==> src/rtl/fetch_pkg.sv <==
// Shared types and constants for the instruction-fetch stage.
package fetch_pkg;

    typedef enum logic [1:0] {
        ST_REQ  = 2'd0,
        ST_WAIT = 2'd1,
        ST_HOLD = 2'd2
    } fetch_state_e;

    localparam logic [31:0] NOP_INSTR       = 32'h0000_0013;
    localparam int unsigned PC_STEP_DEFAULT = 4;

endpackage

==> src/rtl/add_pg_32.sv <==
// 32-bit generate/propagate ripple adder; the sum wraps, no carry out.
module add_pg_32 (
    input  logic [31:0] a,
    input  logic [31:0] b,
    input  logic        cin,
    output logic [31:0] sum
);

    logic [30:0] g;
    logic [31:0] p;
    logic [31:0] c;

    assign g = a[30:0] & b[30:0];
    assign p = a ^ b;

    always_comb begin
        c    = '0;
        c[0] = cin;
        for (int i = 1; i < 32; i++) begin
            c[i] = g[i-1] | (p[i-1] & c[i-1]);
        end
        sum = p ^ c;
    end

endmodule

==> src/rtl/fetch_unit.sv <==
// Instruction-fetch stage: PC register, single-outstanding imem requests, one-deep decode buffer.
// Optional misaligned-redirect trap enabled by defining FETCH_MISALIGN_TRAP_EN.
module fetch_unit
    import fetch_pkg::*;
#(
    parameter logic [31:0] RESET_PC = 32'h0000_0000,
    parameter int unsigned PC_STEP  = PC_STEP_DEFAULT
) (
    input  logic        i_clk,
    input  logic        i_rst,
    output logic        o_imem_req,
    output logic [31:0] o_imem_addr,
    input  logic        i_imem_gnt,
    input  logic        i_imem_rvalid,
    input  logic [31:0] i_imem_rdata,
    output logic        o_valid,
    input  logic        i_ready,
    output logic [31:0] o_instr,
    output logic [31:0] o_pc,
    input  logic        i_jump_sel,
    input  logic [31:0] i_jump_addr
`ifdef FETCH_MISALIGN_TRAP_EN
    ,
    output logic        o_misaligned
`endif
);

    localparam logic [31:0] PC_STEP_W = 32'(PC_STEP);

    fetch_state_e state, state_nxt;
    logic         drop, drop_nxt;
    logic         halt;
    logic         gnt_acc;
    logic         rsp_acc;
    logic [31:0]  pc;
    logic [31:0]  pc_req;
    logic [31:0]  pc_inc;

`ifdef FETCH_MISALIGN_TRAP_EN
    // Sticky trap: a redirect to a halfword address stops fetch until reset.
    always_ff @(posedge i_clk) begin
        if (i_rst) begin
            o_misaligned <= 1'b0;
        end else if (i_jump_sel && i_jump_addr[1]) begin
            o_misaligned <= 1'b1;
        end
    end

    assign halt = o_misaligned;
`else
    assign halt = 1'b0;
`endif

    assign gnt_acc = (state == ST_REQ) && !halt && i_imem_gnt;
    assign rsp_acc = (state == ST_WAIT) && i_imem_rvalid && !drop && !i_jump_sel;

    add_pg_32 u_pc_inc (
        .a   (pc_req),
        .b   (PC_STEP_W),
        .cin (1'b0),
        .sum (pc_inc)
    );

    // A reset that lands in WAIT leaves one response in flight; mark it for discard.
    always_ff @(posedge i_clk) begin
        if (i_rst) begin
            state <= ST_REQ;
            drop  <= (state == ST_WAIT);
        end else begin
            state <= state_nxt;
            drop  <= drop_nxt;
        end
    end

    always_comb begin
        state_nxt = state;
        drop_nxt  = drop;
        case (state)
            ST_REQ: begin
                if (gnt_acc) begin
                    state_nxt = ST_WAIT;
                    drop_nxt  = drop | i_jump_sel;
                end
            end
            ST_WAIT: begin
                if (i_imem_rvalid) begin
                    drop_nxt  = 1'b0;
                    state_nxt = (drop || i_jump_sel) ? ST_REQ : ST_HOLD;
                end else if (i_jump_sel) begin
                    drop_nxt = 1'b1;
                end
            end
            ST_HOLD: begin
                if (i_jump_sel || i_ready) begin
                    state_nxt = ST_REQ;
                end
            end
            default: begin
                state_nxt = ST_REQ;
            end
        endcase
    end

    always_comb begin
        o_imem_req = (state == ST_REQ) && !halt && !i_rst;
        o_valid    = (state == ST_HOLD);
    end

    assign o_imem_addr = pc;

    // Redirect is written last so it overrides the sequential increment.
    always_ff @(posedge i_clk) begin
        if (i_rst) begin
            pc      <= RESET_PC;
            o_instr <= NOP_INSTR;
            o_pc    <= RESET_PC;
        end else begin
            if (gnt_acc) begin
                pc_req <= pc;
            end
            if (rsp_acc) begin
                o_instr <= i_imem_rdata;
                o_pc    <= pc_req;
                pc      <= pc_inc;
            end
            if (i_jump_sel) begin
                pc <= i_jump_addr & ~32'h3;
            end
        end
    end

endmodule

==> config.mk <==
export PLATFORM = asap7
export DESIGN_NAME = fetch_unit
export DESIGN_NICKNAME = d
export VERILOG_FILES = /design/src/rtl/fetch_pkg.sv /design/src/rtl/add_pg_32.sv /design/src/rtl/fetch_unit.sv
export SDC_FILE = /design/constraint.sdc
export NUM_CORES = 1
export LEC_CHECK = 0
export ABC_CLOCK_PERIOD_IN_PS = 940
export BUFFER_PORTS_ARGS = -buffer_cell BUFx4_ASAP7_75t_R
export CORE_MARGIN = 1.2
export CORE_UTILIZATION = 25
export CORNER = BC
export DETAILED_ROUTE_END_ITERATION = 16
export PLACE_DENSITY_LB_ADDON = 0.08
export SLEW_MARGIN = 20
export SYNTH_ARGS = -nofsm -noshare
export SYNTH_HDL_FRONTEND = slang
export SYNTH_HIERARCHICAL = 1
export SYNTH_MINIMUM_KEEP_SIZE = 0
export SYNTH_SLANG_ARGS = --single-unit
==> constraint.sdc <==
# times in ps, capacitances in fF
create_clock -name i_clk -period 940 [get_ports i_clk]
set_input_delay 141 -clock i_clk [delete_from_list [all_inputs] [get_ports i_clk]]
set_output_delay 141 -clock i_clk [all_outputs]
set_load 2 [all_outputs]
; ---- Word level (Yosys, flattened, before mapping)
; Cells that the tools add are included.
; W data, S select, Z words.
[op_classes]
bitwise = 32
eq_ne = 7
muxes = 12
reduce_logical = 17
[op_table]
columns = operator, n
row1 = $mux W32, 2
row2 = $xor A32 B32 Y32, 1
row3 = $and A1 B1 Y1, 28
row4 = $mux W2, 4
row5 = $pmux W2 S3, 1
row6 = $reduce_and A3 Y1, 2
row7 = $logic_and A1 B1 Y1, 5
row8 = $mux W1, 4
row9 = $ne A2 B2 Y1 const B, 2
row10 = $ne A4 B4 Y1 const B, 1
row11 = $logic_not A1 Y1, 3
row12 = $ne A3 B3 Y1 const B, 1
row13 = $reduce_bool A3 Y1, 1
row14 = $eq A2 B1 Y1 const B, 1
row15 = $eq A2 B2 Y1 const B, 1
row16 = $logic_not A2 Y1, 1
row17 = $logic_or A1 B1 Y1, 2
row18 = $ne A2 B1 Y1 const B, 1
row19 = $not A1 Y1, 2
row20 = $pmux W1 S2, 1
row21 = $reduce_and A2 Y1, 1
row22 = $reduce_bool A2 Y1, 1
row23 = $reduce_or A2 Y1, 1
row24 = $or A1 B1 Y1, 1
[word_totals]
register_bits = 131
elab_cells = 75
in_bits = 70

; ---- Depth between registers and ports, before layout
; Gate-level depths: netlist (run 1).
[logic_depth]
depth_word = 31
depth_mapped = 64

; ---- Hierarchy
; The synthesis (run 1) kept the hierarchy.
[by_module_without_submodules]
columns = module, cells_each, seq_area_each_um2, area_per_inst_um2, n_inst
row1 = fetch_unit, 674, 38.200, 83.704, 1
row2 = add_pg_32, 94, 0.000, 9.346, 1

; ---- Worst setup path after synthesis (run 1)
; OpenSTA, ideal clock, no wires.
[synth_path]
path_kind = reg-to-reg
start = register pc_req[2]
end = register pc[30], in the netlist o_imem_addr[30]
setup_ps = 15.3
setup_slack_ps = 37.4
required_time_ps = 924.7
path_stages_with_launch = 60
arrival_time_ps = 887.4
path_cell_list = DFFHQNx1 INVx1 FAx1 INVx1 FAx1 INVx1 FAx1 INVx1 FAx1 INVx1 FAx1 INVx1 FAx1 INVx1 FAx1 INVx1 FAx1 INVx1 (+24 left out) FAx1 INVx1 FAx1 INVx1 FAx1 INVx1 FAx1 INVx1 FAx1 INVx1 FAx1 INVx1 FAx1 INVx1 FAx1 FAx1 OR3x1 AND3x1
[synth_between]
elab_chain_cells = 30
[synth_lines]
columns = item, line
row1 = start: declaration, fetch_unit.sv:36  ; logic [31:0] pc_req;
row2 = start signal: assignment, fetch_unit.sv:119  ; pc_req <= pc;
row3 = $and A1 B1 Y1 (27 in a row), add_pg_32.sv:20  ; c[i] = g[i-1] | (p[i-1] & c[i-1]);
row4 = $xor A32 B32 Y32, add_pg_32.sv:22  ; sum = p ^ c;
row5 = named net pc_inc[30], fetch_unit.sv:37  ; logic [31:0] pc_inc;
row6 = $mux W32, fetch_unit.sv:121  ; if (rsp_acc) begin
row7 = $mux W32, fetch_unit.sv:126  ; if (i_jump_sel) begin
row8 = end signal: assignment, fetch_unit.sv:124  ; pc <= pc_inc;
row9 = end signal: assignment, fetch_unit.sv:127  ; pc <= i_jump_addr & ~32'h3;
row10 = end: declaration, fetch_unit.sv:35  ; logic [31:0] pc;
; The timed path passes the listed nets, and every way through them passes these cells. The select of a mux whose other input is x is not followed.
; A chain may end at the register's enable or synchronous reset.

; ---- Worst setup path in the final report (run 1)
[layout_path]
start = register pc_req[2]
end = register pc[31], in the netlist o_imem_addr[31]
[layout_between]
elab_chain_cells = 31
[layout_lines]
columns = item, line
row1 = $and A1 B1 Y1 (28 in a row), add_pg_32.sv:20
row2 = $xor A32 B32 Y32, add_pg_32.sv:22
row3 = named net pc_inc[31], fetch_unit.sv:37
row4 = $mux W32, fetch_unit.sv:121
row5 = $mux W32, fetch_unit.sv:126
; The timed path passes the listed nets, and every way through them passes these cells. The select of a mux whose other input is x is not followed.

==> results of run 1 <==
==> sequential cells by signal, summed over array words and instances (netlist names) <==
register     count
drop             1
o_imem_addr     32
o_instr         32
o_pc            32
pc_req          32
state            2
==> critical path: cells and delay by family (launching register included) <==
kind                       cells  cell delay (ps)
xor gates and xnor gates       1               19
adders and majority gates     29              495
buffers and inverters         28              332
DFF                            1               41
and+or+nand+nor                2               33
==> final timing paths <==
path	start	endpoint	slack [ps]
worst max-delay path	pc_req[2]	o_imem_addr[31]	12
worst min-delay path	o_imem_addr[0]	pc_req[0]	42
worst min register to register	o_imem_addr[0]	pc_req[0]	42
worst max register to register	pc_req[2]	o_imem_addr[31]	12
==> through the flow <==
step	std cells	utilization	hold slack, ps	area, um^2
finish	1091	0.321	41.6	117
detailed placement	1058	0.306	45.0	111
global placement	1058	0.306	44.7	111
CTS	1091	0.321	41.8	117
floorplan	799	-	44.1	94.4
global route	1091	0.321	42.8	117
==> layout by cell type (no fill, tap or decap), drive strengths merged <==
master / n
AND2: 1
NAND2: 68
NOR2: 1
OA211: 84
TIEHI: 1
BUF: 197
OA21: 44
INV: 241
AND3: 14
AND4: 2
AND5: 1
AO21: 5
TIELO: 32
OR3: 21
FA: 31
AOI211: 20
XNOR2: 2
DFFHQN: 131
OR4: 21
OR2: 34
==> power breakdown <==
part | internal, W | switching [W] | total, W
logic | 0.0000787 | 0.0000792 | 0.000158
clock network | 0.000159 | 0.0000908 | 0.000250
registers | 0.000239 | 0.0000139 | 0.000253
total | 0.000477 | 0.000184 | 0.000661
==> Yosys cell counts (all sizes together) <==
library cell / instances
OR4: 21
OR3: 21
AND2: 1
OR2: 34
NOR2: 1
TIEHI: 1
FA: 31
AO21: 5
BUF: 50
AND4: 2
INV: 236
AND3: 14
OA211: 84
DFFHQN: 131
TIELO: 1
XNOR2: 2
AOI211: 20
NAND2: 68
AND5: 1
OA21: 44
==> per-layer routing <==
layer / GRT usage / wire length [um]
M7: 0 / 0
M5: 0.0209 / 87
M6: 0 / 0
M3: 0.104 / 978
M4: 0.0226 / 146
M2: 0.140 / 1040
==> cell families (layout without fill, tap and decap cells) <==
kind of cell,after synthesis,in the layout,synth area share
simple gates,163,163,0.159
fa+ha+maj,31,31,0.0680
flops,131,131,0.411
other cells,2,33,0.000940
xor+xnor,2,2,0.00376
compound gates,153,153,0.196
buf+inv,286,438,0.162
==> area by class of cell <==
cell class / count / area share
Timing Repair Buffer: 170 / 0.148
Multi-Input combinational cell: 349 / 0.340
Tie cell: 33 / 0.0124
Tap cell: 140 / 0.0350
Clock buffer: 27 / 0.0454
Inverter: 236 / 0.0889
Clock inverter: 5 / 0.00312
Sequential cell: 131 / 0.327
==> repair_timing <==
action                                  CTS  global route
endpoints found under the setup margin    2             3
hold buffers                              0             0
resized for setup                         1             0
pin swaps                                 1             2
setup buffers                             1             0
cloned                                    0             0
==> impl_metrics.json, run 1 <==
{
  "ys_seq_area_frac": 0.411,
  "rows": 70,
  "drtAntennaViolNets": 0,
  "timing.setup.critical_path_class": "reg -> reg",
  "effective_utilization_at_floorplan": 0.256,
  "final_layout_size_suffix_gt1_frac": 0.390,
  "finalNetCount": 1039,
  "coreArea_um2": 363,
  "p_total_w": 0.000661,
  "vias_after_detailed_routing": 6472,
  "synth_area_um2": 93.1,
  "area_share_of_the_leading_cell_type_in_the_synthesized_netlist": 0.411,
  "timing.critical_path.fanout_max": 2,
  "multi_input_area_um2": 39.7,
  "cellLeakagePower_nw": 75.2,
  "drc_errors": 0,
  "detailed_place_hpwl_mm": 1.47,
  "worst_path_most_repeated_cell": "FAx1",
  "die_height_um": 21.7,
  "vias_per_cell": 5.93,
  "worstSkewPairLatency_ps": 63,
  "postSynthRegisterBits": 131,
  "drt_first_iter_violations": 73,
  "drt_wl_total_mm": 2.25,
  "min_path_cells": 2,
  "numCtsBuffers": 17,
  "vias_in_the_first_global_route": 6192,
  "synth.largest_area_cell": "DFFHQNx1",
  "grt_usage": 0.0586,
  "timing_max_transition_violations_final": 0,
  "clock_sink_count": 131,
  "clock_skew_ps": 3.33,
  "count_of_synthesis_stage_warnings_from_yosys": 33,
  "worst_r2r_path_depth": 60,
  "place_congestion": 0.506,
  "floorplan.io_pins": 168,
  "hold_viol": 0,
  "finalSetupViolCount": 0,
  "detail_route.first_pass.iterations": 2,
  "synth.top_cells.by_area": "DFFHQNx1, INVx1, OA211x2, FAx1, NAND2x1",
  "yosys.cell_types.count": 27,
  "fillerInstances": 1830,
  "clock-root-buffer": "BUFx4",
  "setup_ws_ps": 11.8,
  "synthCells": 768,
  "crit_path_end_kind": "flop",
  "maxSlewHeadroom": 0.287,
  "start_kind": "flop",
  "final.min_clock_period_ps": 928,
  "avgSynthCellArea_um2": 0.121,
  "clkTransAtPathRegs_ps": 12,
  "worst_ep_required_time_ps": 999,
  "cts_max_level": 4,
  "cellPowerDensity_nw_per_um2": 5660,
  "cpPeakStageDelay_ps": 41,
  "flow.area_growth_from_synthesis_pct": 25.5,
  "max_freq_mhz": 1080,
  "vdd.ir_drop.worst_v": 0.00165,
  "die_area_um2": 471,
  "max_slew.worst_pin.slew_ps": 228,
  "clockBufferDepth": 2,
  "cap_viol_max_count": 0,
  "seq_area_um2": 38.2,
  "detailedPlace.worstSlack_ps": -7.07,
  "grt_setup_unrepaired": "yes",
  "gr-total-overflow": 0,
  "cts_tree": "built",
  "status": "completed",
  "arrival_ps": 987,
  "hp-class": "reg -> reg",
  "buffer_ports.inserted": 165,
  "critical_path.slowest_cell": "DFFHQNx1",
  "die_width_um": 21.7,
  "wl_per_cell_um": 2.06,
  "grt_pass1_wl_mm": 3.43,
  "largest_net_degree_at_the_start_of_global_routing": 72,
  "final.period_utilization": 0.987,
  "fin_setup_tns_ps": 0,
  "diodes": 0
}
Note: power is estimated with default switching activity, not from simulation.
==> run 2, diff against run 1 <==
- ABC_AREA: not set -> 1
- CORE_MARGIN: 1.2 -> 2
- SETUP_SLACK_MARGIN: not set -> 5.0
==> run 2 against run 1 <==
Compared with the run above:
- the flow now finishes with violations (setup timing)
- clock power down 8%
- worst setup slack worse by 15 ps
- sequential share of layout area down 1.7 points
- first-iteration DRC count up 37%
- synthesized cell count up 6.8%
- count of clock-buffer cells in the layout up 2
- total power down 9.6%
- largest cell class unchanged
- largest power group unchanged
==> impl_metrics.json, run 2 <==
{
  "die_area_um2": 572,
  "rows": 73,
  "cpPeakStageDelay_ps": 41,
  "hp-start": "o_imem_addr[11]",
  "finalNetCount": 1098,
  "synth.largest_area_cell": "DFFHQNx1",
  "detail_route.first_pass.iterations": 4,
  "timing_max_transition_violations_final": 0,
  "clock_sink_count": 131,
  "yosys.cell_types.count": 27,
  "synth_fa_ha_area_frac": 0.0638,
  "vdd.ir_drop.worst_v": 0.00114,
  "arrival_ps": 992,
  "violations": "setup timing",
  "gr-total-overflow": 0,
  "setup_crit_end": "o_imem_addr[30]",
  "timing.critical_path.from": "pc_req[2]",
  "timing.setup.critical_path_class": "reg -> reg",
  "ys_seq_area_frac": 0.385,
  "count_of_synthesis_stage_warnings_from_yosys": 33,
  "die_height_um": 23.9,
  "drc_errors": 0,
  "clockBufferDepth": 2,
  "coreArea_um2": 391,
  "avgSynthCellArea_um2": 0.121,
  "compound_gate_portion_of_the_synthesized_area": 0.218,
  "synth_area_um2": 99.2,
  "grt_usage": 0.0514,
  "postSynth.asyncResetShare": 0,
  "synth-xor-area-share": 0.00353,
  "mostFrequentLayoutCells": "INVx1, BUFx4, DFFHQNx1",
  "vias_in_the_first_global_route": 6470,
  "r2r-end": "o_imem_addr[30]",
  "cellLeakagePower_nw": 78.1,
  "final.period_utilization": 1.00,
  "vias_after_detailed_routing": 6397,
  "effective_utilization_at_floorplan": 0.254,
  "timing.critical_path.fanout_max": 2,
  "numCtsBuffers": 17,
  "synth.top_cells.by_area": "DFFHQNx1, AOI21x1, INVx1, NAND2x1, FAx1",
  "setup_ws_ps": -3.65,
  "drt_wl_total_mm": 2.35,
  "detailed_place_hpwl_mm": 1.68,
  "clock_skew_ps": 3.94,
  "fin_setup_tns_ps": -5.33,
  "post_cts_hold_fix_bufs": 0,
  "clkTransAtPathRegs_ps": 11,
  "largest_net_degree_at_the_start_of_global_routing": 58,
  "fillerInstances": 1959,
  "status": "complete, but fails checks",
  "synthCells": 820,
  "wl_per_cell_um": 2.04,
  "buffer_ports.inserted": 165,
  "grt_pass1_wl_mm": 3.60,
  "max_freq_mhz": 1060,
  "flow.area_growth_from_synthesis_pct": 24.3,
  "finalSetupViolCount": 2,
  "drt_first_iter_violations": 100,
  "worst_r2r_path_depth": 60,
  "worst_ep_required_time_ps": 989,
  "start_kind": "flop",
  "cellPowerDensity_nw_per_um2": 4850,
  "die_width_um": 23.9,
  "maxSlewHeadroom": 0.332,
  "worst_setup_slack_for_register_to_register_paths_ps": -4,
  "hp-class": "reg -> reg",
  "detailedPlace.worstSlack_ps": -22.0,
  "cts_tree": "built",
  "worst_path_most_repeated_cell": "FAx1",
  "area_share_of_the_leading_cell_type_in_the_synthesized_netlist": 0.385,
  "ys_top_cells_by_count": "INVx1, DFFHQNx1, AOI21x1",
  "synth_most_common_cell": "INVx1",
  "mostFrequentLayoutCell": "INVx1",
  "drtAntennaViolNets": 0,
  "floorplan.io_pins": 168,
  "worstSkewPairLatency_ps": 64,
  "final_layout_size_suffix_gt1_frac": 0.264,
  "final.min_clock_period_ps": 944,
  "yosys_most_used_dff": "DFFHQNx1",
  "crit_path_end_kind": "flop",
  "cts_max_level": 4,
  "max_slew.worst_pin.slew_ps": 214,
  "postSynthRegisterBits": 131,
  "hold_slack_ps": 33.1,
  "worstReg2RegStart": "pc_req[2]",
  "synth_comb_area_leader": "compound AO/OA/AOI/OAI gates",
  "grt_setup_unrepaired": "yes",
  "cap_viol_max_count": 0,
  "place_congestion": 0.510,
  "vias_per_cell": 5.54,
  "clock-root-buffer": "BUFx4",
  "diodes": 0,
  "critical_path.slowest_cell": "DFFHQNx1",
  "synthSimpleGateAreaFrac": 0.197,
  "hold_viol": 0
}
-- run 2: worst min path at each step --
stage | depth (start not counted) | endpoint
2_1_floorplan | 1 | pc_req[14]
3_3_place_gp | 1 | pc_req[20]
3_5_place_dp | 1 | pc_req[18]
4_1_cts | 1 | pc_req[11]
5_1_grt | 1 | pc_req[12]
6_report | 1 | pc_req[11]
-- run 2: kinds of logic (layout without fill, tap and decap cells) --
kind of cell,Yosys count,in the layout
AO/OA/AOI/OAI,201,201
buffers and inverters,243,400
AND/OR/NAND/NOR,210,210
other,2,33
XOR/XNOR,2,2
flip-flops,131,131
adder cells (fa/ha/maj),31,31
-- run 2: where the power goes --
group          internal, W  total, W  leakage [nW]  switching, W
registers         0.000230  0.000237          21.3    0.00000763
clock network     0.000144  0.000231          4.68     0.0000867
logic            0.0000564  0.000129          52.1     0.0000727
-- run 2: timing repair --
action	4_1_cts	5_1_grt
setup buffers	1	0
resized for setup	1	0
pin swaps	0	0
endpoints found under the setup margin	3	4
-- run 2: cell type report --
| class | count | area (um^2) | share of cell area |
|---|---|---|---|
| Tap cell | 146 | 4.26 | 0.0345 |
| Sequential cell | 131 | 38.2 | 0.310 |
| Multi-Input combinational cell | 444 | 47.9 | 0.389 |
| Clock buffer | 29 | 5.07 | 0.0412 |
| Clock inverter | 1 | 0.0729 | 0.000591 |
| Timing Repair Buffer | 173 | 17.6 | 0.143 |
| Tie cell | 33 | 1.44 | 0.0117 |
| Inverter | 197 | 8.72 | 0.0707 |
-- run 2: stage by stage --
stage / cell area (um^2) / std cells / util / power [W]
5_1_grt: 123 / 1154 / 0.316 / 0.000620
3_5_place_dp: 118 / 1123 / 0.302 / 0.000375
6_report: 123 / 1154 / 0.316 / 0.000597
2_1_floorplan: 101 / 851 / - / 0.000345
3_3_place_gp: 118 / 1123 / 0.302 / 0.000375
4_1_cts: 123 / 1154 / 0.316 / 0.000606
-- run 2: worst max-delay path, delay by kind of cell (launching register included) --
family,cells,cell delay [ps]
DFF,1,41
AOI/OAI and AO/OA,2,19
adders and majority gates,29,511
and+or+nand+nor,1,19
buffers and inverters,28,334
-- run 2: per-layer routing --
metal | global-route usage | part of all wire | routed length, um | up-vias
M5 | 0.0272 | 0.075 | 177 | 0
M3 | 0.0916 | 0.43 | 1000 | 237
M6 | 0 | 0 | 0 | 0
M7 | 0 | 0 | 0 | -
M1 | - | - | - | 2684
M4 | 0.0253 | 0.085 | 199 | 112
M2 | 0.110 | 0.41 | 968 | 3364
==> run 3, diff against run 2 <==
--- a/config.mk
+++ b/config.mk
@@ -7,3 +7,2 @@
 export LEC_CHECK = 0
-export ABC_AREA = 1
 export ABC_CLOCK_PERIOD_IN_PS = 940
==> constraint.sdc (replaced) <==
# times in ps, capacitances in fF
create_clock -name i_clk -period 940 [get_ports i_clk]
set_input_delay 188 -clock i_clk [delete_from_list [all_inputs] [get_ports i_clk]]
set_output_delay 188 -clock i_clk [all_outputs]
set_load 2 [all_outputs]
==> run 3 against run 2 <==
Compared with the run above:
- the flow now finishes without violations
- clock power is 31% higher
- highest routed layer unchanged
- non-clock buffer count down 5
- flip-flop and latch count is the same
- critical path depth stayed put
- sequential share of layout area increased by 1.4 points
==> impl_metrics.json, run 3 (synthesis gave the netlist of run 1 again) <==
{
  "gr-total-overflow": 0,
  "final.min_clock_period_ps": 932,
  "worstReg2RegStart": "pc_req[2]",
  "vias_per_cell": 5.83,
  "vias_in_the_first_global_route": 6008,
  "hp-class": "reg -> reg",
  "detailedPlace.worstSlack_ps": -5.95,
  "drt_first_iter_violations": 132,
  "buffer_ports.inserted": 165,
  "final_layout_size_suffix_gt1_frac": 0.389,
  "worst_ep_required_time_ps": 998,
  "mostFrequentLayoutCells": "INVx1, BUFx4, DFFHQNx1",
  "timing_max_transition_violations_final": 0,
  "flow.area_growth_from_synthesis_pct": 26.8,
  "worstSkewPairLatency_ps": 64,
  "vdd.ir_drop.worst_v": 0.00170,
  "finalNetCount": 1037,
  "cpPeakStageDelay_ps": 42,
  "finalSetupViolCount": 0,
  "floorplan.io_pins": 168,
  "effective_utilization_at_floorplan": 0.256,
  "clock_skew_ps": 3.92,
  "numCtsBuffers": 17,
  "timing.setup.critical_path_class": "reg -> reg",
  "holdPathEnd": "pc_req[1]",
  "drt_wl_total_mm": 2.34,
  "cellPowerDensity_nw_per_um2": 6040,
  "place_congestion": 0.515,
  "hp-start": "o_imem_addr[1]",
  "cap_viol_max_count": 0,
  "vias_after_detailed_routing": 6346,
  "wl_per_cell_um": 2.15,
  "hold_slack_ps": 41.8,
  "worst_setup_slack_for_register_to_register_paths_ps": 8,
  "clkTransAtPathRegs_ps": 12,
  "grt_setup_unrepaired": "yes",
  "rows": 70,
  "maxSlewHeadroom": 0.268,
  "max_freq_mhz": 1070,
  "r2r-end": "o_imem_addr[31]",
  "cts_post_setup_buffers_inserted": 0,
  "min_path_cells": 2,
  "detailed_place_hpwl_mm": 1.61,
  "cellLeakagePower_nw": 76.6,
  "diodes": 0,
  "die_height_um": 23.3,
  "grt_pass1_wl_mm": 3.53,
  "cts_tree": "built",
  "clock_sink_count": 131,
  "max_slew.worst_pin.slew_ps": 234,
  "clockBufferDepth": 2,
  "drc_errors": 0,
  "mostFrequentLayoutCell": "INVx1",
  "critical_path.slowest_cell": "DFFHQNx1",
  "die_width_um": 23.3,
  "largest_net_degree_at_the_start_of_global_routing": 75,
  "drtAntennaViolNets": 0,
  "detail_route.first_pass.iterations": 4,
  "die_area_um2": 543,
  "worst_r2r_path_depth": 60,
  "final.period_utilization": 0.992,
  "arrival_ps": 990,
  "worst_path_most_repeated_cell": "FAx1",
  "grt_usage": 0.0533,
  "start_kind": "flop",
  "status": "completed",
  "hold_viol": 0,
  "crit_path_end_kind": "flop",
  "setup_ws_ps": 7.73,
  "clock-root-buffer": "BUFx4",
  "coreArea_um2": 363,
  "cts_max_level": 4,
  "timing.critical_path.fanout_max": 2
}
==> run 3: cell types whose count changed in the layout (fill, tap and decap cells not counted), moves of 40 or more <==
cell     previous run  this run
AO21x1             62         5
OAI21x1            40         0
NOR2x1             65         1
AOI21x1            97         0
INVx1             192       233
OA211x2             0        84
AND2x2             41         1
OA21x2              1        44
==> run 3: cell type report <==
class                   count  area, um^2
repair buffers            168        17.1
fillers                  1836         245
flip-flops and latches    131        38.2
clock buffers              28        6.72
well taps                 140        4.08
inverters                 236        10.4
tie cells                  33        1.44
clock inverters             4       0.350
multi-input cells         349        39.7
==> run 3: worst max-delay path, delay by kind of cell, from the launching register on <==
kind | cells | cell delay (ps)
flip-flops | 1 | 42
buffers and inverters | 28 | 332
AND/OR/NAND/NOR | 2 | 33
XOR/XNOR | 1 | 20
adder cells (fa/ha/maj) | 29 | 495
==> run 3: routing by layer <==
metal  routed length [um]  track usage  vias up
M6                      0            0        0
M2                   1050        0.126     3360
M7                      0            0        -
M1                      -            -     2605
M5                    105       0.0194        0
M3                    966       0.0905      275
M4                    215       0.0279      106
==> run 3: how the worst max path moves through the flow <==
stage                         start              end  slack (ps)  cells after the start
after floorplan           pc_req[2]  o_imem_addr[30]          37                     59
after global placement    pc_req[2]  o_imem_addr[30]          -5                     59
after detailed placement  pc_req[2]  o_imem_addr[30]          -6                     59
after CTS                 pc_req[2]  o_imem_addr[31]          -5                     60
after global routing      pc_req[2]  o_imem_addr[31]         -47                     60
final                     pc_req[2]  o_imem_addr[31]           8                     60
==> run 3: power by group <==
| part | switching, W | internal, W | leakage (nW) |
|---|---|---|---|
| clock network | 0.0000956 | 0.000207 | 6.84 |
| logic | 0.0000792 | 0.0000780 | 49.0 |
| registers | 0.0000137 | 0.000239 | 20.8 |
| total | 0.000189 | 0.000524 | 76.6 |
==> run 3: metrics by stage <==
| step | util | total power (W) | setup TNS, ps | area, um^2 | cells |
|---|---|---|---|---|---|
| after floorplan | - | 0.000383 | 0 | 94.4 | 799 |
| final | 0.325 | 0.000713 | 0 | 118 | 1089 |
| after global routing | 0.325 | 0.000738 | -118 | 118 | 1089 |
| after CTS | 0.325 | 0.000722 | -8.16 | 118 | 1089 |
| after global placement | 0.305 | 0.000418 | -7.11 | 111 | 1057 |
| after detailed placement | 0.305 | 0.000418 | -9.02 | 111 | 1057 |
==> run 3: repair_timing <==
| action | 4_1_cts | 5_1_grt |
|---|---|---|
| hold buffers | 0 | 0 |
| resized for setup | 1 | 0 |
| pin swaps | 2 | 2 |
| endpoints found under the setup margin | 2 | 3 |
